Note: the PDK is modified. The flow below ran on ASAP7 with modified .lib files, in which the cells' delays, pin capacitances and power were randomly rescaled. The results are therefore not those of the original ASAP7. The other PDK files (.lef, .gds, wire RC) are unchanged.

==> src/rtl/booth_r4_mul_unit.sv <==
// Iterative radix-4 Booth multiplier for the RV32M/RV64M multiply family (MUL/MULH/MULHSU/MULHU).
// Retires one Booth digit per clock and uses a start/busy/valid handshake with a kill abort.
module booth_r4_mul_unit #(
  parameter int WIDTH = 32
) (
  input  logic             clk,
  input  logic             rst,
  input  logic             start,
  input  logic [1:0]       op,
  input  logic [WIDTH-1:0] rs1,
  input  logic [WIDTH-1:0] rs2,
  input  logic             kill,
  output logic [WIDTH-1:0] result,
  output logic             valid,
  output logic             busy
);

  localparam int N_ITER = (WIDTH + 2) / 2;
  localparam int EXT_W  = WIDTH + 2;
  localparam int ACC_W  = 2 * WIDTH + 4;
  localparam int CNT_W  = $clog2(N_ITER + 1);
  localparam logic [CNT_W-1:0] LAST_CNT = CNT_W'(N_ITER - 1);

  localparam logic [1:0] OP_MUL    = 2'b00;
  localparam logic [1:0] OP_MULHSU = 2'b10;
  localparam logic [1:0] OP_MULHU  = 2'b11;

  typedef enum logic [1:0] {
    IDLE = 2'b00,
    RUN  = 2'b01,
    DONE = 2'b10
  } state_t;

  state_t                    state_q, state_d;
  logic [1:0]                op_q, op_d;
  logic signed [ACC_W-1:0]   mcand_q, mcand_d;
  logic [EXT_W:0]            mplier_q, mplier_d;
  logic signed [ACC_W-1:0]   acc_q, acc_d;
  logic [CNT_W-1:0]          cnt_q, cnt_d;
  logic [WIDTH-1:0]          result_q, result_d;
  logic                      valid_q, valid_d;
  logic                      busy_q, busy_d;

  logic signed [EXT_W-1:0]   mcand_ext;
  logic signed [EXT_W-1:0]   mplier_ext;

  // Sign- or zero-extend an operand by two bits so the top Booth digit sees a proper sign.
  function automatic logic signed [EXT_W-1:0] ext_operand(
    input logic [WIDTH-1:0] v,
    input logic             is_signed
  );
    logic sign_bit;
    sign_bit = is_signed & v[WIDTH-1];
    return {{2{sign_bit}}, v};
  endfunction

  // Booth digit decode: selects 0, +-M or +-2M as a full-width two's complement partial product.
  function automatic logic signed [ACC_W-1:0] booth_pp(
    input logic [2:0]              dig,
    input logic signed [ACC_W-1:0] m
  );
    logic signed [ACC_W-1:0] pp;
    case (dig)
      3'b001, 3'b010: pp = m;
      3'b011:         pp = m <<< 1;
      3'b100:         pp = -(m <<< 1);
      3'b101, 3'b110: pp = -m;
      default:        pp = '0;
    endcase
    return pp;
  endfunction

  function automatic logic [WIDTH-1:0] select_half(
    input logic [1:0]              sel_op,
    input logic signed [ACC_W-1:0] acc
  );
    return (sel_op == OP_MUL) ? acc[WIDTH-1:0] : acc[2*WIDTH-1:WIDTH];
  endfunction

  assign mcand_ext  = ext_operand(rs1, op != OP_MULHU);
  assign mplier_ext = ext_operand(rs2, (op != OP_MULHSU) && (op != OP_MULHU));

  always_comb begin
    state_d  = state_q;
    op_d     = op_q;
    mcand_d  = mcand_q;
    mplier_d = mplier_q;
    acc_d    = acc_q;
    cnt_d    = cnt_q;
    result_d = result_q;
    valid_d  = 1'b0;
    busy_d   = busy_q;

    case (state_q)
      IDLE: begin
        if (start && !kill) begin
          op_d     = op;
          mcand_d  = {{(ACC_W-EXT_W){mcand_ext[EXT_W-1]}}, mcand_ext};
          mplier_d = {mplier_ext, 1'b0};
          acc_d    = '0;
          cnt_d    = '0;
          busy_d   = 1'b1;
          state_d  = RUN;
        end
      end

      // Each RUN edge consumes the low three multiplier bits; the multiplicand
      // shifts up by one radix-4 weight so the next digit lands at 4^(i+1).
      RUN: begin
        if (kill) begin
          busy_d  = 1'b0;
          state_d = IDLE;
        end else begin
          acc_d    = acc_q + booth_pp(mplier_q[2:0], mcand_q);
          mcand_d  = mcand_q <<< 2;
          mplier_d = mplier_q >> 2;
          cnt_d    = cnt_q + 1'b1;
          if (cnt_q == LAST_CNT) begin
            state_d = DONE;
          end
        end
      end

      DONE: begin
        busy_d  = 1'b0;
        state_d = IDLE;
        if (!kill) begin
          result_d = select_half(op_q, acc_q);
          valid_d  = 1'b1;
        end
      end

      default: begin
        busy_d  = 1'b0;
        state_d = IDLE;
      end
    endcase
  end

  always_ff @(posedge clk) begin
    if (rst) begin
      state_q  <= IDLE;
      op_q     <= '0;
      mcand_q  <= '0;
      mplier_q <= '0;
      acc_q    <= '0;
      cnt_q    <= '0;
      result_q <= '0;
      valid_q  <= 1'b0;
      busy_q   <= 1'b0;
    end else begin
      state_q  <= state_d;
      op_q     <= op_d;
      mcand_q  <= mcand_d;
      mplier_q <= mplier_d;
      acc_q    <= acc_d;
      cnt_q    <= cnt_d;
      result_q <= result_d;
      valid_q  <= valid_d;
      busy_q   <= busy_d;
    end
  end

  // Guard bits above the product only absorb carries; they never reach an output.
  logic unused_acc_guard;
  assign unused_acc_guard = ^acc_q[ACC_W-1:2*WIDTH];

  assign result = result_q;
  assign valid  = valid_q;
  assign busy   = busy_q;

endmodule

==> config.mk <==
export PLATFORM = asap7
export DESIGN_NAME = booth_r4_mul_unit
export DESIGN_NICKNAME = d
export VERILOG_FILES = /design/src/rtl/booth_r4_mul_unit.sv
export SDC_FILE = /design/constraint.sdc
export NUM_CORES = 1
export LEC_CHECK = 0
export ABC_AREA = 1
export BUFFER_PORTS_ARGS = -buffer_cell BUFx2_ASAP7_75t_R
export CORE_MARGIN = 1
export CORE_UTILIZATION = 34
export CORNER = WC
export CTS_CLUSTER_DIAMETER = 30
export DETAILED_ROUTE_END_ITERATION = 7
export PLACE_DENSITY = 0.47
export SKIP_CTS_REPAIR_TIMING = 1
export SLEW_MARGIN = 10
export SYNTH_ARGS = -nofsm -noshare
export SYNTH_HDL_FRONTEND = slang
export SYNTH_SLANG_ARGS = --single-unit
export WC_NLDM_LIB_FILES = /design/modified/asap7sc7p5t_AO_RVT_SS_nldm_211120.lib /design/modified/asap7sc7p5t_INVBUF_RVT_SS_nldm_220122.lib /design/modified/asap7sc7p5t_OA_RVT_SS_nldm_211120.lib /design/modified/asap7sc7p5t_SIMPLE_RVT_SS_nldm_211120.lib /design/modified/asap7sc7p5t_SEQ_RVT_SS_nldm_220123.lib
==> constraint.sdc <==
# times in ps, capacitances in fF
create_clock -name clk -period 513 [get_ports clk]
set_input_delay 102.6 -clock clk [delete_from_list [all_inputs] [get_ports clk]]
set_output_delay 102.6 -clock clk [all_outputs]
set_load 5 [all_outputs]
==> asap7_excerpts/config.mk <==
# From asap7/config.mk (excerpt)
# The design's config.mk overrides what is set with ?=.
export DONT_USE_CELLS          = *x1p*_ASAP7* *xp*_ASAP7*
export DONT_USE_CELLS          += SDF* ICG*
export MIN_ROUTING_LAYER       ?= M2
export MIN_CLK_ROUTING_LAYER   ?= M4
export MAX_ROUTING_LAYER       ?= M7
==> asap7_excerpts/tech.lef <==
# From asap7/lef/asap7_tech_1x_201209.lef (excerpt)
LAYER M2
  TYPE ROUTING ;
  DIRECTION HORIZONTAL ;
  WIDTH 0.018 ;
  PITCH 0.045 0.036 ;
END M2
LAYER M3
  TYPE ROUTING ;
  DIRECTION VERTICAL ;
  PITCH 0.036 ;
  WIDTH 0.018 ;
END M3
LAYER M4
  TYPE ROUTING ;
  DIRECTION HORIZONTAL ;
  PITCH 0.048 ;
  WIDTH 0.024 ;
END M4
LAYER M5
  TYPE ROUTING ;
  DIRECTION VERTICAL ;
  PITCH 0.048 ;
  WIDTH 0.024 ;
END M5
LAYER M6
  TYPE ROUTING ;
  DIRECTION HORIZONTAL ;
  PITCH 0.064 ;
  WIDTH 0.032 ;
END M6
LAYER M7
  TYPE ROUTING ;
  DIRECTION VERTICAL ;
  PITCH 0.064 ;
  WIDTH 0.032 ;
  TYPE ROUTING ;
  DIRECTION VERTICAL ;
END M7
# From asap7/lef/asap7sc7p5t_28_R_1x_220121a.lef (excerpt)
SITE asap7sc7p5t
  CLASS CORE ;
  SIZE 0.054 BY 0.270 ;
END asap7sc7p5t
==> asap7_excerpts/setRC.tcl <==
# From asap7/setRC.tcl (excerpt)
# Resistance in kohm and capacitance in fF, per um of wire. Final timing uses extracted values instead.
set_layer_rc -layer M2 -resistance 4.62311E-02 -capacitance 1.84542E-01
set_layer_rc -layer M3 -resistance 3.63251E-02 -capacitance 1.53955E-01
set_layer_rc -layer M4 -resistance 2.03083E-02 -capacitance 1.89434E-01
set_layer_rc -layer M5 -resistance 1.93005E-02 -capacitance 1.71593E-01
set_layer_rc -layer M6 -resistance 1.18619E-02 -capacitance 1.76146E-01
set_layer_rc -layer M7 -resistance 1.25311E-02 -capacitance 1.47030E-01
set_wire_rc -signal -resistance 3.23151E-02 -capacitance 1.73323E-01
set_wire_rc -clock -resistance 5.13971E-02 -capacitance 1.44549E-01
==> asap7_excerpts/modified/cells.lib <==
/* Modified .lib (not the original ASAP7 values) */
/* An excerpt, not the whole library; the values are the modified ones that the flow read. Cells:
   for some kinds of gate, the type with the most total area after synthesis of the first run. It
   also covers part of the worst setup path after layout of the first run. Some of that path's arcs
   have their delay table, with only the index points near the path's slews and loads. Where several
   tables fit an arc's edges, the slowest sets its delay; tables that set no delay on this path are
   left out. The other tables are samples, cut to their first index points. Units and nominal
   conditions, the same in each file, are given once. Other cells, attributes and tables are
   omitted. */
/* /design/modified/asap7sc7p5t_AO_RVT_SS_nldm_211120.lib (modified) */
library (asap7sc7p5t_AO_RVT_SS_nldm_211120) {
  delay_model : table_lookup;
  capacitive_load_unit (1,ff);
  leakage_power_unit : "1pW";
  time_unit : "1ps";
  voltage_unit : "1V";
  input_threshold_pct_fall : 50;
  input_threshold_pct_rise : 50;
  nom_voltage : 0.63;
  output_threshold_pct_fall : 50;
  output_threshold_pct_rise : 50;
  slew_lower_threshold_pct_fall : 10;
  slew_lower_threshold_pct_rise : 10;
  slew_upper_threshold_pct_fall : 90;
  slew_upper_threshold_pct_rise : 90;
  lu_table_template (delay_template_7x7_x1) {
    variable_1 : input_net_transition;
    variable_2 : total_output_net_capacitance;
  }
  cell (AO21x1_ASAP7_75t_R) {
    area : 0.08748;
    pin (Y) {
      direction : output;
      function : "(A1 * A2) + (B)";
      max_capacitance : 46.08;
      timing () {
        related_pin : "A2";
        timing_sense : positive_unate;
        timing_type : combinational;
        cell_rise (delay_template_7x7_x1) {
          index_1 ("10, 20, 40");
          index_2 ("1.44, 2.88");
          values ( \
            "20.882, 27.3267", \
            "23.0696, 29.526", \
            "26.8379, 33.2867" \
          );
        }
      }
    }
    pin (A1) {
      direction : input;
      capacitance : 0.535086;
      rise_capacitance : 0.535086;
      fall_capacitance : 0.527342;
    }
    pin (A2) {
      direction : input;
      capacitance : 0.549382;
      rise_capacitance : 0.549135;
      fall_capacitance : 0.549382;
    }
    pin (B) {
      direction : input;
      capacitance : 0.550307;
      rise_capacitance : 0.546355;
      fall_capacitance : 0.550307;
    }
  }
  cell (AOI21x1_ASAP7_75t_R) {
    area : 0.11664;
    leakage_power () {
      value : 2297.14;
    }
    pin (Y) {
      direction : output;
      function : "(!A1 * !B) + (!A2 * !B)";
      max_capacitance : 23.04;
    }
    pin (A1) {
      direction : input;
      capacitance : 1.07063;
      rise_capacitance : 1.06164;
      fall_capacitance : 1.07063;
    }
    pin (A2) {
      direction : input;
      capacitance : 0.920766;
      rise_capacitance : 0.920766;
      fall_capacitance : 0.918427;
    }
    pin (B) {
      direction : input;
      capacitance : 1.109;
      rise_capacitance : 1.109;
      fall_capacitance : 1.10681;
    }
  }
}
/* /design/modified/asap7sc7p5t_INVBUF_RVT_SS_nldm_220122.lib (modified) */
library (asap7sc7p5t_INVBUF_RVT_SS_nldm_211120) {
  lu_table_template (delay_template_7x7_x1) {
    variable_1 : input_net_transition;
    variable_2 : total_output_net_capacitance;
  }
  power_lut_template (power_template_7x7_x1) {
    variable_1 : input_transition_time;
    variable_2 : total_output_net_capacitance;
  }
  cell (BUFx2_ASAP7_75t_R) {
    area : 0.0729;
    leakage_power () {
      value : 2357.38;
    }
    pin (Y) {
      direction : output;
      function : "A";
      max_capacitance : 92.16;
    }
    pin (A) {
      direction : input;
      capacitance : 0.481175;
      rise_capacitance : 0.481175;
      fall_capacitance : 0.481056;
    }
  }
  cell (BUFx6f_ASAP7_75t_R) {
    area : 0.1458;
    pin (Y) {
      direction : output;
      function : "A";
      max_capacitance : 184.32;
      timing () {
        related_pin : "A";
        timing_sense : positive_unate;
        timing_type : combinational;
        cell_fall (delay_template_7x7_x1) {
          index_1 ("40, 80, 160");
          index_2 ("11.52, 23.04");
          values ( \
            "37.5582, 45.9242", \
            "46.5657, 55.1247", \
            "58.4632, 67.366" \
          );
        }
      }
    }
    pin (A) {
      direction : input;
      capacitance : 1.06328;
      rise_capacitance : 1.06328;
      fall_capacitance : 1.06212;
    }
  }
  cell (INVx1_ASAP7_75t_R) {
    area : 0.04374;
    leakage_power () {
      value : 813.232;
    }
    pin (Y) {
      direction : output;
      function : "!A";
      max_capacitance : 46.08;
      timing () {
        related_pin : "A";
        timing_sense : negative_unate;
        timing_type : combinational;
        cell_fall (delay_template_7x7_x1) {
          index_1 ("10, 20, 40, 80");
          index_2 ("1.44, 2.88");
          values ( \
            "7.546, 11.4864", \
            "9.66739, 13.5849", \
            "13.1788, 17.8776", \
            "18.0627, 24.6556" \
          );
        }
      }
      internal_power () {
        related_pin : "A";
        rise_power (power_template_7x7_x1) {
          index_1 ("5, 10, 20");
          index_2 ("0.72, 1.44, 2.88");
          values ( \
            "0.0958784, 0.0973585, 0.0984107", \
            "0.0931376, 0.0952473, 0.0964876", \
            "0.0899971, 0.0914557, 0.09301" \
          );
        }
      }
    }
    pin (A) {
      direction : input;
      capacitance : 0.532465;
      rise_capacitance : 0.532465;
      fall_capacitance : 0.531863;
    }
  }
}
/* /design/modified/asap7sc7p5t_OA_RVT_SS_nldm_211120.lib (modified) */
library (asap7sc7p5t_OA_RVT_SS_nldm_211120) {
  lu_table_template (delay_template_7x7_x1) {
    variable_1 : input_net_transition;
    variable_2 : total_output_net_capacitance;
  }
  cell (OA211x2_ASAP7_75t_R) {
    area : 0.11664;
    leakage_power () {
      value : 3883.37;
    }
    pin (Y) {
      direction : output;
      function : "(A1 * B * C) + (A2 * B * C)";
      max_capacitance : 92.16;
      timing () {
        related_pin : "A1";
        timing_sense : positive_unate;
        timing_type : combinational;
        cell_rise (delay_template_7x7_x1) {
          index_1 ("5, 10");
          index_2 ("1.44, 2.88");
          values ( \
            "38.9689, 45.6892", \
            "40.398, 47.1018" \
          );
        }
      }
    }
    pin (A1) {
      direction : input;
      capacitance : 0.416317;
      rise_capacitance : 0.41405;
      fall_capacitance : 0.416317;
    }
    pin (A2) {
      direction : input;
      capacitance : 0.442891;
      rise_capacitance : 0.442891;
      fall_capacitance : 0.442477;
    }
    pin (B) {
      direction : input;
      capacitance : 0.335747;
      rise_capacitance : 0.335747;
      fall_capacitance : 0.33114;
    }
    pin (C) {
      direction : input;
      capacitance : 0.345144;
      rise_capacitance : 0.345144;
      fall_capacitance : 0.338807;
    }
  }
}
/* /design/modified/asap7sc7p5t_SIMPLE_RVT_SS_nldm_211120.lib (modified) */
library (asap7sc7p5t_SIMPLE_RVT_SS_nldm_211120) {
  lu_table_template (delay_template_7x7_x1) {
    variable_1 : input_net_transition;
    variable_2 : total_output_net_capacitance;
  }
  power_lut_template (power_template_7x7_x1) {
    variable_1 : input_transition_time;
    variable_2 : total_output_net_capacitance;
  }
  cell (AND2x2_ASAP7_75t_R) {
    area : 0.08748;
    leakage_power () {
      value : 3726.46;
    }
    pin (Y) {
      direction : output;
      function : "(A * B)";
      max_capacitance : 92.16;
      timing () {
        related_pin : "A";
        timing_sense : positive_unate;
        timing_type : combinational;
        cell_rise (delay_template_7x7_x1) {
          index_1 ("5, 10, 20");
          index_2 ("1.44, 2.88");
          values ( \
            "20.6821, 24.8291", \
            "21.7243, 25.8692", \
            "23.6389, 27.771" \
          );
        }
      }
    }
    pin (A) {
      direction : input;
      capacitance : 0.420646;
      rise_capacitance : 0.420646;
      fall_capacitance : 0.410925;
    }
    pin (B) {
      direction : input;
      capacitance : 0.460965;
      rise_capacitance : 0.460495;
      fall_capacitance : 0.460965;
    }
  }
  cell (FAx1_ASAP7_75t_R) {
    area : 0.20412;
    leakage_power () {
      value : 3650.07;
    }
    pin (CON) {
      direction : output;
      function : "(!A * !B) + (!A * !CI) + (!B * !CI)";
      max_capacitance : 46.08;
      timing () {
        related_pin : "A";
        timing_sense : negative_unate;
        timing_type : combinational;
        cell_rise (delay_template_7x7_x1) {
          index_1 ("5, 10, 20");
          index_2 ("0.72, 1.44");
          values ( \
            "26.7022, 35.2445", \
            "28.2619, 36.8304", \
            "31.0171, 39.6159" \
          );
        }
      }
    }
    pin (SN) {
      direction : output;
      function : "(A * B * !CI) + (A * !B * CI) + (!A * B * CI) + (!A * !B * !CI)";
      max_capacitance : 46.08;
    }
    pin (A) {
      direction : input;
      capacitance : 1.37876;
      rise_capacitance : 1.37876;
      fall_capacitance : 1.37606;
    }
    pin (B) {
      direction : input;
      capacitance : 1.50861;
      rise_capacitance : 1.50778;
      fall_capacitance : 1.50861;
    }
    pin (CI) {
      direction : input;
      capacitance : 1.1448;
      rise_capacitance : 1.14103;
      fall_capacitance : 1.1448;
    }
  }
  cell (NAND2x1_ASAP7_75t_R) {
    area : 0.08748;
    leakage_power () {
      value : 1733.83;
    }
    pin (Y) {
      direction : output;
      function : "(!A) + (!B)";
      max_capacitance : 46.08;
      internal_power () {
        related_pin : "B";
        rise_power (power_template_7x7_x1) {
          index_1 ("5, 10, 20");
          index_2 ("0.72, 1.44, 2.88");
          values ( \
            "0.173414, 0.178838, 0.182784", \
            "0.166292, 0.173084, 0.177788", \
            "0.160761, 0.164425, 0.171283" \
          );
        }
      }
    }
    pin (A) {
      direction : input;
      capacitance : 0.786164;
      rise_capacitance : 0.786164;
      fall_capacitance : 0.758557;
    }
    pin (B) {
      direction : input;
      capacitance : 0.785777;
      rise_capacitance : 0.785699;
      fall_capacitance : 0.785777;
    }
  }
  cell (NAND2x2_ASAP7_75t_R) {
    area : 0.1458;
    pin (Y) {
      direction : output;
      function : "(!A) + (!B)";
      max_capacitance : 92.16;
      timing () {
        related_pin : "B";
        timing_sense : negative_unate;
        timing_type : combinational;
        cell_rise (delay_template_7x7_x1) {
          index_1 ("5, 10, 20");
          index_2 ("1.44, 2.88");
          values ( \
            "6.77867, 9.43056", \
            "7.68571, 10.3615", \
            "9.56146, 12.1478" \
          );
        }
      }
    }
    pin (A) {
      direction : input;
      capacitance : 1.52254;
      rise_capacitance : 1.52254;
      fall_capacitance : 1.47078;
    }
    pin (B) {
      direction : input;
      capacitance : 1.62431;
      rise_capacitance : 1.62431;
      fall_capacitance : 1.62234;
    }
  }
  cell (NOR2x1_ASAP7_75t_R) {
    area : 0.08748;
    leakage_power () {
      value : 2705.06;
    }
    pin (Y) {
      direction : output;
      function : "(!A * !B)";
      max_capacitance : 46.08;
      timing () {
        related_pin : "A";
        timing_sense : negative_unate;
        timing_type : combinational;
        cell_rise (delay_template_7x7_x1) {
          index_1 ("5, 10");
          index_2 ("0.72, 1.44, 2.88");
          values ( \
            "11.2952, 15.0618, 22.5127", \
            "12.6172, 16.4117, 23.8933" \
          );
        }
      }
    }
    pin (A) {
      direction : input;
      capacitance : 1.18466;
      rise_capacitance : 1.1505;
      fall_capacitance : 1.18466;
    }
    pin (B) {
      direction : input;
      capacitance : 1.20412;
      rise_capacitance : 1.20412;
      fall_capacitance : 1.20195;
    }
  }
  cell (OR2x2_ASAP7_75t_R) {
    area : 0.08748;
    leakage_power () {
      value : 2831.04;
    }
    pin (Y) {
      direction : output;
      function : "(A) + (B)";
      max_capacitance : 92.16;
      timing () {
        related_pin : "A";
        timing_sense : positive_unate;
        timing_type : combinational;
        cell_rise (delay_template_7x7_x1) {
          index_1 ("5, 10");
          index_2 ("1.44, 2.88");
          values ( \
            "16.4329, 19.7755", \
            "17.6192, 20.9586" \
          );
        }
      }
    }
    pin (A) {
      direction : input;
      capacitance : 0.439922;
      rise_capacitance : 0.432118;
      fall_capacitance : 0.439922;
    }
    pin (B) {
      direction : input;
      capacitance : 0.452744;
      rise_capacitance : 0.452744;
      fall_capacitance : 0.451808;
    }
  }
  cell (XOR2x2_ASAP7_75t_R) {
    area : 0.16038;
    leakage_power () {
      value : 5431.02;
    }
    pin (Y) {
      direction : output;
      function : "(A * !B) + (!A * B)";
      max_capacitance : 92.16;
      timing () {
        related_pin : "A";
        timing_sense : negative_unate;
        timing_type : combinational;
        when : "B";
        cell_rise (delay_template_7x7_x1) {
          index_1 ("10, 20");
          index_2 ("2.88, 5.76");
          values ( \
            "29.7689, 35.35", \
            "31.5935, 37.1752" \
          );
        }
      }
    }
    pin (A) {
      direction : input;
      capacitance : 1.0506;
      rise_capacitance : 0.971549;
      fall_capacitance : 1.0506;
    }
    pin (B) {
      direction : input;
      capacitance : 1.11743;
      rise_capacitance : 1.11743;
      fall_capacitance : 1.10751;
    }
  }
}
/* /design/modified/asap7sc7p5t_SEQ_RVT_SS_nldm_220123.lib (modified) */
library (asap7sc7p5t_SEQ_RVT_SS_nldm_220123) {
  lu_table_template (delay_template_7x7) {
    variable_1 : input_net_transition;
    variable_2 : total_output_net_capacitance;
  }
  power_lut_template (passive_power_template_7x1) {
    variable_1 : input_transition_time;
  }
  cell (DFFHQNx1_ASAP7_75t_R) {
    area : 0.2916;
    leakage_power () {
      value : 6233.52;
    }
    pin (QN) {
      direction : output;
      function : "IQN";
      max_capacitance : 46.08;
      timing () {
        related_pin : "CLK";
        timing_sense : non_unate;
        timing_type : rising_edge;
        cell_rise (delay_template_7x7) {
          index_1 ("10, 20");
          index_2 ("1.44, 2.88");
          values ( \
            "69.7195, 80.8605", \
            "72.9905, 84.1273" \
          );
        }
      }
    }
    pin (CLK) {
      direction : input;
      capacitance : 0.460037;
      rise_capacitance : 0.459964;
      fall_capacitance : 0.460037;
      internal_power () {
        when : "(!D * !QN)";
        fall_power (passive_power_template_7x1) {
          index_1 ("5, 10");
          values ( \
            "0.604745, 0.601927" \
          );
        }
      }
    }
    pin (D) {
      direction : input;
      capacitance : 0.540468;
      rise_capacitance : 0.540468;
      fall_capacitance : 0.534217;
    }
    ff (IQN,IQNN) {
      clocked_on : "CLK";
      next_state : "!D";
    }
  }
}
(results with the modified .lib)
Word-level counts from Yosys, hierarchy flattened
Index checks and enable logic that the tools add are counted.
{"block": "op_classes", "mux": 24, "n_eq_ne": 15, "n_addsub": 4, "n_reduce_logical": 14, "bitwise_logic": 4}
{"operator": "68-bit 2-to-1 mux", "n": 6}
{"operator": "68-bit one-hot mux with 2 select lines", "n": 2}
{"operator": "68-bit one-hot mux with 4 select lines", "n": 1}
{"operator": "68-bit negation", "n": 2}
{"operator": "35-bit 2-to-1 mux", "n": 2}
{"operator": "35-bit one-hot mux with 2 select lines", "n": 1}
{"operator": "68-bit adder", "n": 1}
{"operator": "32-bit 2-to-1 mux", "n": 1}
{"operator": "5-bit 2-to-1 mux", "n": 2}
{"operator": "2-bit inequality test (second input constant)", "n": 5}
{"operator": "5-bit one-hot mux with 2 select lines", "n": 1}
{"operator": "3-bit equality test (second input constant)", "n": 3}
{"operator": "2-bit AND reduction", "n": 4}
{"operator": "3-bit by 2-bit equality test with 1-bit output (second input constant)", "n": 2}
{"operator": "2-bit 2-to-1 mux", "n": 3}
{"operator": "2-bit OR reduction", "n": 3}
{"operator": "5-bit by 1-bit adder with 5-bit output (second input constant)", "n": 1}
{"operator": "5-bit equality test (second input constant)", "n": 1}
{"operator": "2-bit logical NOT", "n": 2}
{"operator": "2-bit one-hot mux with 2 select lines", "n": 1}
{"operator": "3-bit by 1-bit equality test with 1-bit output (second input constant)", "n": 1}
{"operator": "1-bit 2-to-1 mux", "n": 3}
{"operator": "3-bit inequality test (second input constant)", "n": 1}
{"operator": "3-bit AND reduction", "n": 1}
{"operator": "other kinds (8)", "n": 11}
{"block": "word_totals", "elab_cells": 70, "output_inout_bits": 34, "reg_bits": 214, "input_bits": 70}

Depth between registers and ports, before layout
Gate-level depths: netlist of the first run.
{"block": "depth", "word_depth": 8, "mapped_depth": 34, "mapped_depth_nobuf": 33}

Worst setup path before layout of the first run
OpenSTA, ideal clock, no wires.
{"block": "synth_timing", "path_kind": "register -> register", "startpoint": "register mplier_q[1]", "endpoint": "register acc_q[42]", "synth_period_minus_slack_ps": 440.6, "slack_ps": 72.4, "required_ps": 486.4, "path_buffers": 1, "arrival_time_ps": 414.0, "setup_ps": 26.6, "path_stages_with_launch": 23, "path_cell_list": "DFFHQNx1 -> XOR2x2 -> AND2x4 -> BUFx12f -> NAND2x1 -> NAND3x2 -> FAx1 -> INVx1 -> NAND3x1 -> AOI21x1 -> NAND2x1 -> NAND2x2 -> NAND2x2 -> NAND2x2 -> NAND3x1 -> NAND3x2 -> NAND2x2 -> NAND2x2 -> AND2x4 -> OR2x2 -> XOR2x1 -> NAND2x1 -> AOI21x1"}
{"block": "synth_between", "elab_chain_cells": 8, "elab_cells_between_ends": 14, "cone_classes": "1 x add/sub; 6 x eq/ne; 5 x mux; 2 x reduce/logical"}
{"element": "start, declared", "line": "37", "text": "logic [EXT_W:0] mplier_q, mplier_d;"}
{"element": "start signal, assigned", "line": "155", "text": "mplier_q <= mplier_d;"}
{"element": "3-bit equality test, or another cell as far along", "line": "63", "text": "case (dig)"}
{"element": "2-bit OR reduction", "line": "63"}
{"element": "68-bit one-hot mux with 4 select lines (*)", "line": "63"}
{"element": "68-bit 2-to-1 mux (*)", "line": "110", "text": "if (kill) begin"}
{"element": "68-bit 2-to-1 mux (*)", "line": "94", "text": "case (state_q)"}
{"element": "68-bit adder (*)", "line": "114", "text": "acc_d = acc_q + booth_pp(mplier_q[2:0], mcand_q);"}
{"element": "68-bit 2-to-1 mux (*)", "line": "110"}
{"element": "68-bit one-hot mux with 2 select lines (*)", "line": "94"}
{"element": "end signal, assigned", "line": "146", "text": "acc_q <= '0;"}
{"element": "end signal, assigned", "line": "156", "text": "acc_q <= acc_d;"}
{"element": "end, declared", "line": "38", "text": "logic signed [ACC_W-1:0] acc_q, acc_d;"}
Mark *: on every way between the ends. The rest lies on a longest branch, timed or not. The select of a mux whose other input is x is not followed.
A chain may end at the register's enable or synchronous reset.

Final worst setup path of the first run
{"block": "layout_timing", "startpoint": "register mplier_q[1]", "endpoint": "register acc_q[45]"}
Same word-level chain as after synthesis.

The excerpt's cells in the synthesized netlist of the first run
{"lib_cell": "NAND2x1", "n": 1105, "total_area_um2": 96.665}
{"lib_cell": "DFFHQNx1", "n": 205, "total_area_um2": 59.778}
{"lib_cell": "INVx1", "n": 821, "total_area_um2": 35.911}
{"lib_cell": "AOI21x1", "n": 168, "total_area_um2": 19.596}
{"lib_cell": "XOR2x2", "n": 111, "total_area_um2": 17.802}
{"lib_cell": "BUFx2", "n": 153, "total_area_um2": 11.154}
{"lib_cell": "AND2x2", "n": 90, "total_area_um2": 7.873}
{"lib_cell": "AO21x1", "n": 89, "total_area_um2": 7.786}
{"lib_cell": "OA211x2", "n": 47, "total_area_um2": 5.482}
{"lib_cell": "NAND2x2", "n": 28, "total_area_um2": 4.082}
{"lib_cell": "OR2x2", "n": 46, "total_area_um2": 4.024}
{"lib_cell": "BUFx6f", "n": 9, "total_area_um2": 1.312}
{"lib_cell": "NOR2x1", "n": 3, "total_area_um2": 0.262}
{"lib_cell": "FAx1", "n": 1, "total_area_um2": 0.204}
{"lib_cell": "types not in the excerpt (22)", "n": 532, "total_area_um2": 72.288}
{"lib_cell": "all cells", "n": 3408, "total_area_um2": 344.219}

Cell delays on the worst setup path of the routed design of the first run
Loads are pin plus wire capacitance. Wire resistance can move a delay away from a plain table lookup.
{"block": "layout_path_start", "path_kind": "register -> register", "launch_clk_at_ps": 105.0}
{"lib_cell": "DFFHQNx1", "pins": "CLK to QN", "edge_in_out": "rise to rise", "input_wire_delay_ps": 0.0, "input_slew_ps": 17.8, "output_load_fF": 2.56, "arc_delay_ps": 80.9}
{"lib_cell": "INVx1", "pins": "A to Y", "edge_in_out": "rise to fall", "input_wire_delay_ps": 0.1, "input_slew_ps": 48.9, "output_load_fF": 1.63, "arc_delay_ps": 14.9}
{"lib_cell": "NAND2x1", "pins": "B to Y", "edge_in_out": "fall to rise", "input_wire_delay_ps": 0.1, "input_slew_ps": 16.0, "output_load_fF": 0.64, "arc_delay_ps": 8.4}
{"lib_cell": "INVx1", "pins": "A to Y", "edge_in_out": "rise to fall", "input_wire_delay_ps": 0.1, "input_slew_ps": 10.7, "output_load_fF": 1.88, "arc_delay_ps": 8.8}
{"lib_cell": "NAND2x2", "pins": "B to Y", "edge_in_out": "fall to rise", "input_wire_delay_ps": 0.3, "input_slew_ps": 12.7, "output_load_fF": 2.65, "arc_delay_ps": 10.2}
{"lib_cell": "INVx2", "pins": "A to Y", "edge_in_out": "rise to fall", "input_wire_delay_ps": 0.6, "input_slew_ps": 21.1, "output_load_fF": 13.05, "arc_delay_ps": 22.4}
{"lib_cell": "BUFx6f", "pins": "A to Y", "edge_in_out": "fall to fall", "input_wire_delay_ps": 2.6, "input_slew_ps": 41.8, "output_load_fF": 13.14, "arc_delay_ps": 35.6}
{"lib_cell": "AO32x1", "pins": "B2 to Y", "edge_in_out": "fall to fall", "input_wire_delay_ps": 4.8, "input_slew_ps": 31.7, "output_load_fF": 1.26, "arc_delay_ps": 36.7}
{"lib_cell": "AOI21x1", "pins": "B to Y", "edge_in_out": "fall to rise", "input_wire_delay_ps": 0.1, "input_slew_ps": 16.6, "output_load_fF": 5.17, "arc_delay_ps": 30.8}
{"lib_cell": "NAND2x1", "pins": "B to Y", "edge_in_out": "rise to fall", "input_wire_delay_ps": 2.0, "input_slew_ps": 60.0, "output_load_fF": 1.75, "arc_delay_ps": 15.1}
{"lib_cell": "XOR2x2", "pins": "A to Y", "edge_in_out": "fall to rise", "input_wire_delay_ps": 0.2, "input_slew_ps": 17.6, "output_load_fF": 3.57, "arc_delay_ps": 32.3}
{"lib_cell": "NAND2x1", "pins": "A to Y", "edge_in_out": "rise to fall", "input_wire_delay_ps": 0.4, "input_slew_ps": 19.0, "output_load_fF": 1.03, "arc_delay_ps": 8.5}
{"lib_cell": "INVx1", "pins": "A to Y", "edge_in_out": "fall to rise", "input_wire_delay_ps": 0.1, "input_slew_ps": 8.6, "output_load_fF": 2.71, "arc_delay_ps": 13.3}
{"lib_cell": "NAND2x1", "pins": "B to Y", "edge_in_out": "rise to fall", "input_wire_delay_ps": 0.3, "input_slew_ps": 24.5, "output_load_fF": 0.74, "arc_delay_ps": 7.9}
{"lib_cell": "INVx1", "pins": "A to Y", "edge_in_out": "fall to rise", "input_wire_delay_ps": 0.1, "input_slew_ps": 8.2, "output_load_fF": 3.42, "arc_delay_ps": 15.7}
{"lib_cell": "NAND2x1", "pins": "B to Y", "edge_in_out": "rise to fall", "input_wire_delay_ps": 0.5, "input_slew_ps": 30.4, "output_load_fF": 0.57, "arc_delay_ps": 8.0}
{"lib_cell": "INVx1", "pins": "A to Y", "edge_in_out": "fall to rise", "input_wire_delay_ps": 0.0, "input_slew_ps": 8.2, "output_load_fF": 2.84, "arc_delay_ps": 13.8}
{"lib_cell": "NAND2x1", "pins": "B to Y", "edge_in_out": "rise to fall", "input_wire_delay_ps": 0.2, "input_slew_ps": 25.5, "output_load_fF": 0.65, "arc_delay_ps": 7.7}
{"lib_cell": "INVx1", "pins": "A to Y", "edge_in_out": "fall to rise", "input_wire_delay_ps": 0.1, "input_slew_ps": 7.9, "output_load_fF": 1.70, "arc_delay_ps": 9.7}
{"lib_cell": "AO21x1", "pins": "A2 to Y", "edge_in_out": "rise to rise", "input_wire_delay_ps": 0.1, "input_slew_ps": 16.0, "output_load_fF": 2.71, "arc_delay_ps": 27.6}
{"lib_cell": "XOR2x1", "pins": "A to Y", "edge_in_out": "rise to rise", "input_wire_delay_ps": 0.8, "input_slew_ps": 30.9, "output_load_fF": 0.87, "arc_delay_ps": 18.6}
{"lib_cell": "NAND2x1", "pins": "B to Y", "edge_in_out": "rise to fall", "input_wire_delay_ps": 0.0, "input_slew_ps": 14.0, "output_load_fF": 1.07, "arc_delay_ps": 7.3}
{"lib_cell": "AOI21x1", "pins": "A2 to Y", "edge_in_out": "fall to rise", "input_wire_delay_ps": 0.1, "input_slew_ps": 10.7, "output_load_fF": 0.64, "arc_delay_ps": 10.6}
{"block": "layout_path_end", "arrival_time_ps": 563.3, "required_ps": 589.8, "slack_ps": 26.5}

(results with the modified .lib)
==> results of run 1 <==
[metal layers]
layer	vias to the layer above	track usage	part of all wire
M7	-	0	0
M6	0	0	0
M5	0	0.01203	0.017
M4	104	0.01597	0.055
M3	811	0.1879	0.48
M2	13550	0.2308	0.45
M1	10310	-	-
[flip-flops by register name (all words and copies together), names as in the netlist]
signal    count
busy          1
acc_q        64
mcand_q      64
cnt_q         5
op_q          2
valid         1
state_q       2
mplier_q     34
result       32
[layout make-up]
cell class	instances	area [sq um]	share of cell area
clock buffers	20	5.322	0.01483
clock inverters	10	1.137	0.003169
inverters	882	39.61	0.1104
multi-input cells	2146	230.1	0.6414
flip-flops and latches	205	59.79	0.1666
well taps	293	8.544	0.02381
repair buffers	167	14.26	0.03974
[cells in the mapped netlist]
library cell / count
AND2x2: 90
AND2x4: 2
AND3x1: 7
AND4x1: 2
AO21x1: 89
AO221x1: 78
AO22x1: 15
AO32x1: 60
AOI21x1: 168
AOI221x1: 24
BUFx12f: 6
BUFx2: 153
BUFx3: 4
BUFx4f: 3
BUFx6f: 9
DFFHQNx1: 205
FAx1: 1
INVx1: 821
INVx2: 57
INVx3: 2
INVx4: 2
NAND2x1: 1105
NAND2x2: 28
NAND3x1: 185
NAND3x2: 4
NOR2x1: 3
OA211x2: 47
OA21x2: 35
OAI21x1: 13
OAI22x1: 1
OR2x2: 46
OR3x1: 17
OR4x1: 2
XNOR2x2: 1
XOR2x1: 12
XOR2x2: 111
[metrics by stage]
stage / hold slack, ps / utilization / setup slack (ps) / cell area [sq um]
after global placement: 75.13 / 0.3512 / 34.42 / 352.3
after floorplan: 72.53 / - / 72.38 / 344.2
after global routing: 10.70 / 0.3577 / 0.3052 / 358.8
after CTS: 9.702 / 0.3576 / 22.67 / 358.7
after detailed placement: 75.31 / 0.3512 / 30.96 / 352.3
final: 19.36 / 0.3577 / 26.51 / 358.8
[worst max-delay path, stage by stage, from the launching register on]
cell and delay [ps]:
DFFHQNx1 81, INVx1 15, NAND2x1 8, INVx1 9, NAND2x2 10, INVx2 22, BUFx6f 36, AO32x1 37
AOI21x1 31, NAND2x1 15, XOR2x2 32, NAND2x1 9, INVx1 13, NAND2x1 8, INVx1 16, NAND2x1 8
INVx1 14, NAND2x1 8, INVx1 10, AO21x1 28, XOR2x1 19, NAND2x1 7, AOI21x1 11
[worst min-delay path by stage]
stage | slack [ps] | cells past startpoint | startpoint | to
detailed placement | 75 | 3 | mcand_q[63]$_SDFFE_PP0P_ | mcand_q[63]$_SDFFE_PP0P_
CTS | 10 | 3 | kill | valid$_SDFF_PP0_
finish | 19 | 3 | kill | valid$_SDFF_PP0_
global route | 11 | 3 | kill | valid$_SDFF_PP0_
global placement | 75 | 3 | mcand_q[63]$_SDFFE_PP0P_ | mcand_q[63]$_SDFFE_PP0P_
floorplan | 73 | 3 | mcand_q[63]$_SDFFE_PP0P_ | mcand_q[63]$_SDFFE_PP0P_
[power breakdown]
group | switching, mW | internal, mW
clock network | 0.161 | 0.245
registers | 0.0125 | 0.532
logic | 0.196 | 0.138
total | 0.370 | 0.915
[cell families (layout without fill, tap and decap cells)]
family                   after synthesis  after routing  synth area share
flip-flops                           205            205            0.1737
adder cells (fa/ha/maj)                1              1         0.0005930
XOR/XNOR                             124            124           0.05828
buffers and inverters               1057           1079            0.1577
AND/OR/NAND/NOR                     1491           1491            0.4257
AO/OA/AOI/OAI                        530            530            0.1840
==> impl_metrics.yaml, run 1 <==
critical_path:
  critical_path_required_ps: 590
  reg2reg_slack_ps: 27
  startpoint: "mplier_q[1]$_SDFFE_PP0P_"
  critPathKind: "reg -> reg"
  r2r-start: "mplier_q[1]$_SDFFE_PP0P_"
  startpoint_type: "flip-flop"
  crit_fanout: 25
  endpoint: "acc_q[45]$_SDFFE_PP0P_"
  worstPathArrival_ps: 563
  rr_endpoint: "acc_q[45]$_SDFFE_PP0P_"
  ff2ff_path_depth: 22
  critPathCaptureType: "flip-flop"
cells_and_area:
  final_common_cell: "NAND2x1"
  layout.cells.non_filler: 3723
  most-common-layout-cells: "NAND2x1 (1105), INVx1 (818), DFFHQNx1 (204)"
  drive_above_1_share: 0.1825
  nets: 3490
  areaGrowthSynthToFinish_pct: 4.240
  fill_cells: 5404
  antenna_cells: 0
worst_hold_path:
  hp-class: "in -> reg"
floorplanning:
  start_util: 0.3432
  placementRows: 117
  fp.dieH_microns: 33.82
  placeableCoreArea_sq_um: 1003
  pin_count: 104
  die_area_sq_um: 1144
  die_x_microns: 33.82
clocking:
  cts_buffer_depth: 3
  clk_pin_slew_worst_paths_ps: 19
  cts_made_buffers: 17
  cts_tree: "built"
  clk_latency_ps: 106
  htree_levels: 1
  cts.sinks: 205
  cts_root_buffer: "BUFx8"
sta:
  setup_tns_ps: 0
  fin_crit_ps: 486.5
  period_share: 0.9483
  fmax_mhz: 2056
  hold_viol: 0
  grt_setup_unrepaired: "no"
  setup_violations: 0
  relSlewSlack: 0.3659
  report.final.slew_viol_count: 0
  worst_pin_slew_ps: 202.9
  finClkSkew_ps: 11.94
route:
  routed_wl_microns: 8991
  drtPass1Iterations: 4
  drt-m2-wl_microns: 4027
  drtAntennaViolNets: 0
  drt_iter0_drc: 413
  viasPerCell: 6.656
  via_count: 24780
  wl_m4_microns: 496
  wl_per_cell_microns: 2.415
  m3RoutedLength_microns: 4310
  drc: 0
pwr:
  power.total_mw: 1.292
  ir_worst_vdd_uv: 2212
  powerDensity_nw_per_um2: 3599
  leakage_nw: 6592
placed_design:
  routabilityCongestion: 0.6101
  dp_cells: 3692
  place.detailed.hpwl_microns: 7426
  portBuffers: 103
yosys:
  ys_ff_latch: 205
  syn_nets: 3479
  synth_area_sq_um: 344.2
  yosys_warnings: 1
  synthTopCellsByArea: "NAND2x1 (28%), DFFHQNx1 (17%), INVx1 (10%), NAND3x1 (8.6%), AOI21x1 (5.7%)"
  synth.top_cell.area_share: 0.2808
  syn_inst: 3408
  seq_area_frac_synth: 0.1737
  avgSynthCellArea_sq_um: 0.1010
  synth_largest_area_cell: "NAND2x1"
  ys_types: 36
flow_run:
  cap_violations: 0
global_routing:
  overflow: 0
  grt_first_pass_wirelength_microns: 13140
  grt_max_degree: 70
  grt.total_usage: 0.09236
  grt_pass1_vias: 22410
status:
  status: "finished clean"
No activity file was read; power rests on OpenSTA's default activity.
==> run 2: changes to the inputs <==
- CORE_UTILIZATION: 34 -> 30
- PLACE_DENSITY: 0.47 -> 0.43
(results with the modified .lib)
==> impl_metrics.yaml, run 2 (synthesis results as in run 1) <==
pwr:
  ir_worst_vdd_uv: 2407
  powerDensity_nw_per_um2: 3602
  leakage_nw: 6606
global_routing:
  grt_max_degree: 70
  overflow: 0
  grt_pass1_vias: 22310
  grt.total_usage: 0.08666
  grt_first_pass_wirelength_microns: 13530
cells_and_area:
  drive_above_1_share: 0.1833
  most-common-layout-cells: "NAND2x1 (1105), INVx1 (817), DFFHQNx1 (204)"
  areaGrowthSynthToFinish_pct: 4.511
  post-route-util: 0.3153
  layout.cells.non_filler: 3744
  multi_input_area_sq_um: 230.3
  final_common_cell: "NAND2x1"
  fill_cells: 5934
  antenna_cells: 0
  seqCellArea_sq_um: 59.79
  reg.largest.list: "acc_q x64, mcand_q x64, mplier_q x34"
  nets: 3491
sta:
  period_share: 0.9633
  worst_pin_slew_ps: 246.8
  report.final.slew_viol_count: 0
  relSlewSlack: 0.2289
  grt_setup_unrepaired: "no"
  finClkSkew_ps: 13.48
  fin_ws_ps: 18.83
  fmax_mhz: 2024
  setup_violations: 0
  fin_crit_ps: 494.2
  hold_viol: 0
  setup_tns_ps: 0
  hold_ws_ps: 19.94
worst_hold_path:
  hold_start: "kill"
  whs_endpoint: "valid$_SDFF_PP0_"
  hp-class: "in -> reg"
  hold-path-cell-count: 3
critical_path:
  reg2reg_slack_ps: 19
  rr_endpoint: "acc_q[45]$_SDFFE_PP0P_"
  cpMostUsedCell: "NAND2x1"
  worstPathArrival_ps: 574
  ff2ff_path_depth: 18
  r2r-start: "mplier_q[1]$_SDFFE_PP0P_"
  critPathCaptureType: "flip-flop"
  path_cells: "XOR2x2, AND2x4, BUFx6f, BUFx3, NAND2x1, NAND3x1, AND2x2, INVx1, NAND2x1, AO21x1, NAND2x1, NAND2x1, INVx1, NAND2x1, AO21x1, XOR2x1, NAND2x1, AOI21x1"
  startpoint_type: "flip-flop"
  critPathKind: "reg -> reg"
  crit_fanout: 14
  cpPeakStageDelay_ps: 83
  crit_slowest_cell: "DFFHQNx1"
  critical_path_required_ps: 593
clocking:
  cts_tree: "built"
  htree_levels: 1
  clk_latency_ps: 109
  clk_pin_slew_worst_paths_ps: 22
  cts_buffer_depth: 3
  cts_made_buffers: 17
  cts.sinks: 205
  cts_root_buffer: "BUFx8"
floorplanning:
  placementRows: 125
  start_util: 0.3017
  die_area_sq_um: 1287
  die_x_microns: 35.87
  placeableCoreArea_sq_um: 1141
  fp.dieH_microns: 35.87
  pin_count: 104
route:
  drc: 0
  drtPass1Iterations: 4
  wl_m4_microns: 477
  wl_per_cell_microns: 2.504
  m3RoutedLength_microns: 4581
  drt-m2-wl_microns: 4181
  drtAntennaViolNets: 0
  drt_iter0_drc: 511
  routed_wl_microns: 9374
  viasPerCell: 6.619
  via_count: 24780
placed_design:
  dp_cells: 3713
  portBuffers: 103
  routabilityCongestion: 0.5965
  place.detailed.hpwl_microns: 7775
  pre_cts_slack_ps: 26.80
status:
  status: "finished clean"
flow_run:
  cap_violations: 0
run 2: critical path, delay by kind of cell (launching register included):
family	cells	cell delay, ps
buffers and inverters	4	85
DFF	1	83
xor gates and xnor gates	2	62
AOI/OAI and AO/OA	3	66
and+or+nand+nor	9	160
run 2: layer usage:
layer | share of wire | vias to the layer above | global-route usage
M3 | 0.49 | 831 | 0.1793
M1 | - | 10310 | -
M2 | 0.45 | 13550 | 0.2152
M4 | 0.051 | 93 | 0.01367
M6 | 0 | 0 | 0
M5 | 0.014 | 0 | 0.009385
M7 | 0 | - | 0
run 2: worst max path at each step:
stage                             end  slack (ps)  cells past startpoint                      from
6_report       acc_q[45]$_SDFFE_PP0P_          19                     18  mplier_q[1]$_SDFFE_PP0P_
5_1_grt        acc_q[54]$_SDFFE_PP0P_           1                     21  mplier_q[0]$_SDFFE_PP0P_
4_1_cts        acc_q[59]$_SDFFE_PP0P_          20                     30   mcand_q[0]$_SDFFE_PP0P_
3_5_place_dp   acc_q[59]$_SDFFE_PP0P_          27                     30   mcand_q[1]$_SDFFE_PP0P_
3_3_place_gp   acc_q[59]$_SDFFE_PP0P_          29                     30   mcand_q[1]$_SDFFE_PP0P_
2_1_floorplan  acc_q[42]$_SDFFE_PP0P_          72                     22  mplier_q[1]$_SDFFE_PP0P_
run 2: area by class of cell:
class,count,area share
Clock buffer,21,0.01487
Multi-Input combinational cell,2146,0.6401
Clock inverter,9,0.003080
Inverter,882,0.1102
Tap cell,313,0.02537
Sequential cell,205,0.1662
Timing Repair Buffer,168,0.04020
run 2: per-stage QoR:
stage                     cell area (sq um)  power (mW)
final                                 359.7       1.296
after global routing                  359.7       1.338
after CTS                             359.5       1.308
after detailed placement              353.1      0.9019
after global placement                353.1      0.9028
after floorplan                       344.2      0.8581
run 2: report_power, final:
part	total, mW	switching (mW)	internal (mW)
registers	0.545	0.0124	0.532
logic	0.341	0.197	0.138
clock network	0.410	0.164	0.245
total	1.30	0.374	0.915
==> run 3: changes to the inputs <==
- BUFFER_PORTS_ARGS: -buffer_cell BUFx2_ASAP7_75t_R -> -buffer_cell BUFx4_ASAP7_75t_R
- TNS_END_PERCENT: default -> 50
(results with the modified .lib)
==> impl_metrics.yaml, run 3 (synthesis results as in run 1) <==
cells_and_area:
  fin_area_sq_um: 365.0
  areaGrowthSynthToFinish_pct: 6.023
  fill_cells: 5986
  multi_input_area_sq_um: 230.5
  drive_above_1_share: 0.1856
  antenna_cells: 0
  most-common-layout-cells: "NAND2x1 (1104), INVx1 (816), DFFHQNx1 (204)"
  nets: 3497
  final_common_cell: "NAND2x1"
  seqCellArea_sq_um: 59.79
  post-route-util: 0.3199
  reg.largest.list: "acc_q x64, mcand_q x64, mplier_q x34"
sta:
  worst_pin_slew_ps: 232.7
  hold_viol: 0
  finClkSkew_ps: 10.30
  fmax_mhz: 2034
  grt_setup_unrepaired: "no"
  fin_crit_ps: 491.7
  relSlewSlack: 0.2729
  report.final.slew_viol_count: 0
  period_share: 0.9585
  setup_violations: 0
  setup_tns_ps: 0
floorplanning:
  placeableCoreArea_sq_um: 1141
  start_util: 0.3017
  die_area_sq_um: 1287
  pin_count: 104
  die_x_microns: 35.87
  fp.dieH_microns: 35.87
  placementRows: 125
pwr:
  power.total_mw: 1.312
  powerDensity_nw_per_um2: 3594
  leakage_nw: 6800
  ir_worst_vdd_uv: 1994
placed_design:
  place.detailed.hpwl_microns: 7818
  portBuffers: 103
  placed_area_sq_um: 356.7
  routabilityCongestion: 0.5935
route:
  drt_iter0_drc: 485
  via_count: 24800
  drc: 0
  drtAntennaViolNets: 0
  viasPerCell: 6.612
  wl_per_cell_microns: 2.522
  routed_wl_microns: 9459
  drtPass1Iterations: 5
clocking:
  htree_levels: 1
  clk_latency_ps: 107
  cts_made_buffers: 17
  cts_buffer_depth: 3
  cts_root_buffer: "BUFx8"
  cts.sinks: 205
  clk_pin_slew_worst_paths_ps: 19
  cts_tree: "built"
critical_path:
  critical_path_required_ps: 593
  worstPathArrival_ps: 572
  critPathCaptureType: "flip-flop"
  ff2ff_path_depth: 21
  critPathKind: "reg -> reg"
  startpoint_type: "flip-flop"
  crit_fanout: 12
worst_hold_path:
  hp-class: "in -> reg"
  hold-path-cell-count: 3
global_routing:
  grt_util_m2: 0.2151
  grt_pass1_vias: 22620
  grt_first_pass_wirelength_microns: 13670
  grt.total_usage: 0.08749
  grt_max_degree: 70
  overflow: 0
  busiest_layer: "M2"
  m4_usage: 0.01532
  use_m3: 0.1827
flow_run:
  cap_violations: 0
status:
  status: "finished clean"
==> run 3: cell types whose count changed in the layout (fill, tap and decap cells not counted), moves of 2 or more <==
cell | previous run | this run
BUFx2 | 105 | 1
CKINVDCx8 | 1 | 3
BUFx4 | 0 | 102
BUFx6f | 21 | 27
==> run 3: path summary, 6_finish.rpt <==
path / start / to / slack, ps
worst max-delay path: mplier_q[0]$_SDFFE_PP0P_ / acc_q[56]$_SDFFE_PP0P_ / 21
worst min register to register: state_q[0]$_SDFFE_PP0P_ / valid$_SDFF_PP0_ / 72
worst max register to register: mplier_q[0]$_SDFFE_PP0P_ / acc_q[56]$_SDFFE_PP0P_ / 21
worst min-delay path: kill / valid$_SDFF_PP0_ / 26
==> run 3: routing by layer <==
layer  routed length (microns)  share of wire
M7                           0              0
M4                         450          0.048
M3                        4661           0.49
M2                        4240           0.45
M6                           0              0
M5                         107          0.011
==> run 3: power breakdown <==
| group | internal (mW) | leakage [nW] | switching, mW | total [mW] |
|---|---|---|---|---|
| clock network | 0.243 | 166 | 0.174 | 0.417 |
| logic | 0.146 | 5570 | 0.198 | 0.350 |
| registers | 0.531 | 1060 | 0.0118 | 0.544 |
==> run 3: worst max-delay path, cell delays in order, from the launching register on <==
cell and delay [ps]:
DFFHQNx1 82, XOR2x2 47, AND2x4 36, BUFx6f 35, BUFx6f 35, NAND2x1 12, NAND2x1 16, NAND2x1 8
NAND2x1 22, NAND2x1 10, INVx1 15, NAND2x1 10, INVx1 14, NAND2x1 8, INVx1 14, NAND2x1 9
AOI21x1 20, NAND2x1 10, NAND3x1 16, XOR2x1 18, NAND2x1 7, AOI21x1 11
==> run 3: final cells by class <==
| cell class | instances | area share |
|---|---|---|
| clock buffer | 18 | 0.01394 |
| multi-input combinational | 2146 | 0.6315 |
| tap | 313 | 0.02501 |
| clock inverter | 12 | 0.006432 |
| inverter | 882 | 0.1086 |
| timing repair buffer | 174 | 0.05066 |
| sequential | 205 | 0.1638 |
==> run 3: stage by stage <==
step / instances / hold WS (ps) / worst slack (ps)
detailed placement: 3716 / 76.27 / 16.51
global placement: 3716 / 75.12 / 16.25
floorplan: 3408 / 72.53 / 72.38
CTS: 3746 / 13.42 / 5.297
finish: 3750 / 26.31 / 21.30
global route: 3750 / 17.90 / 0.1106
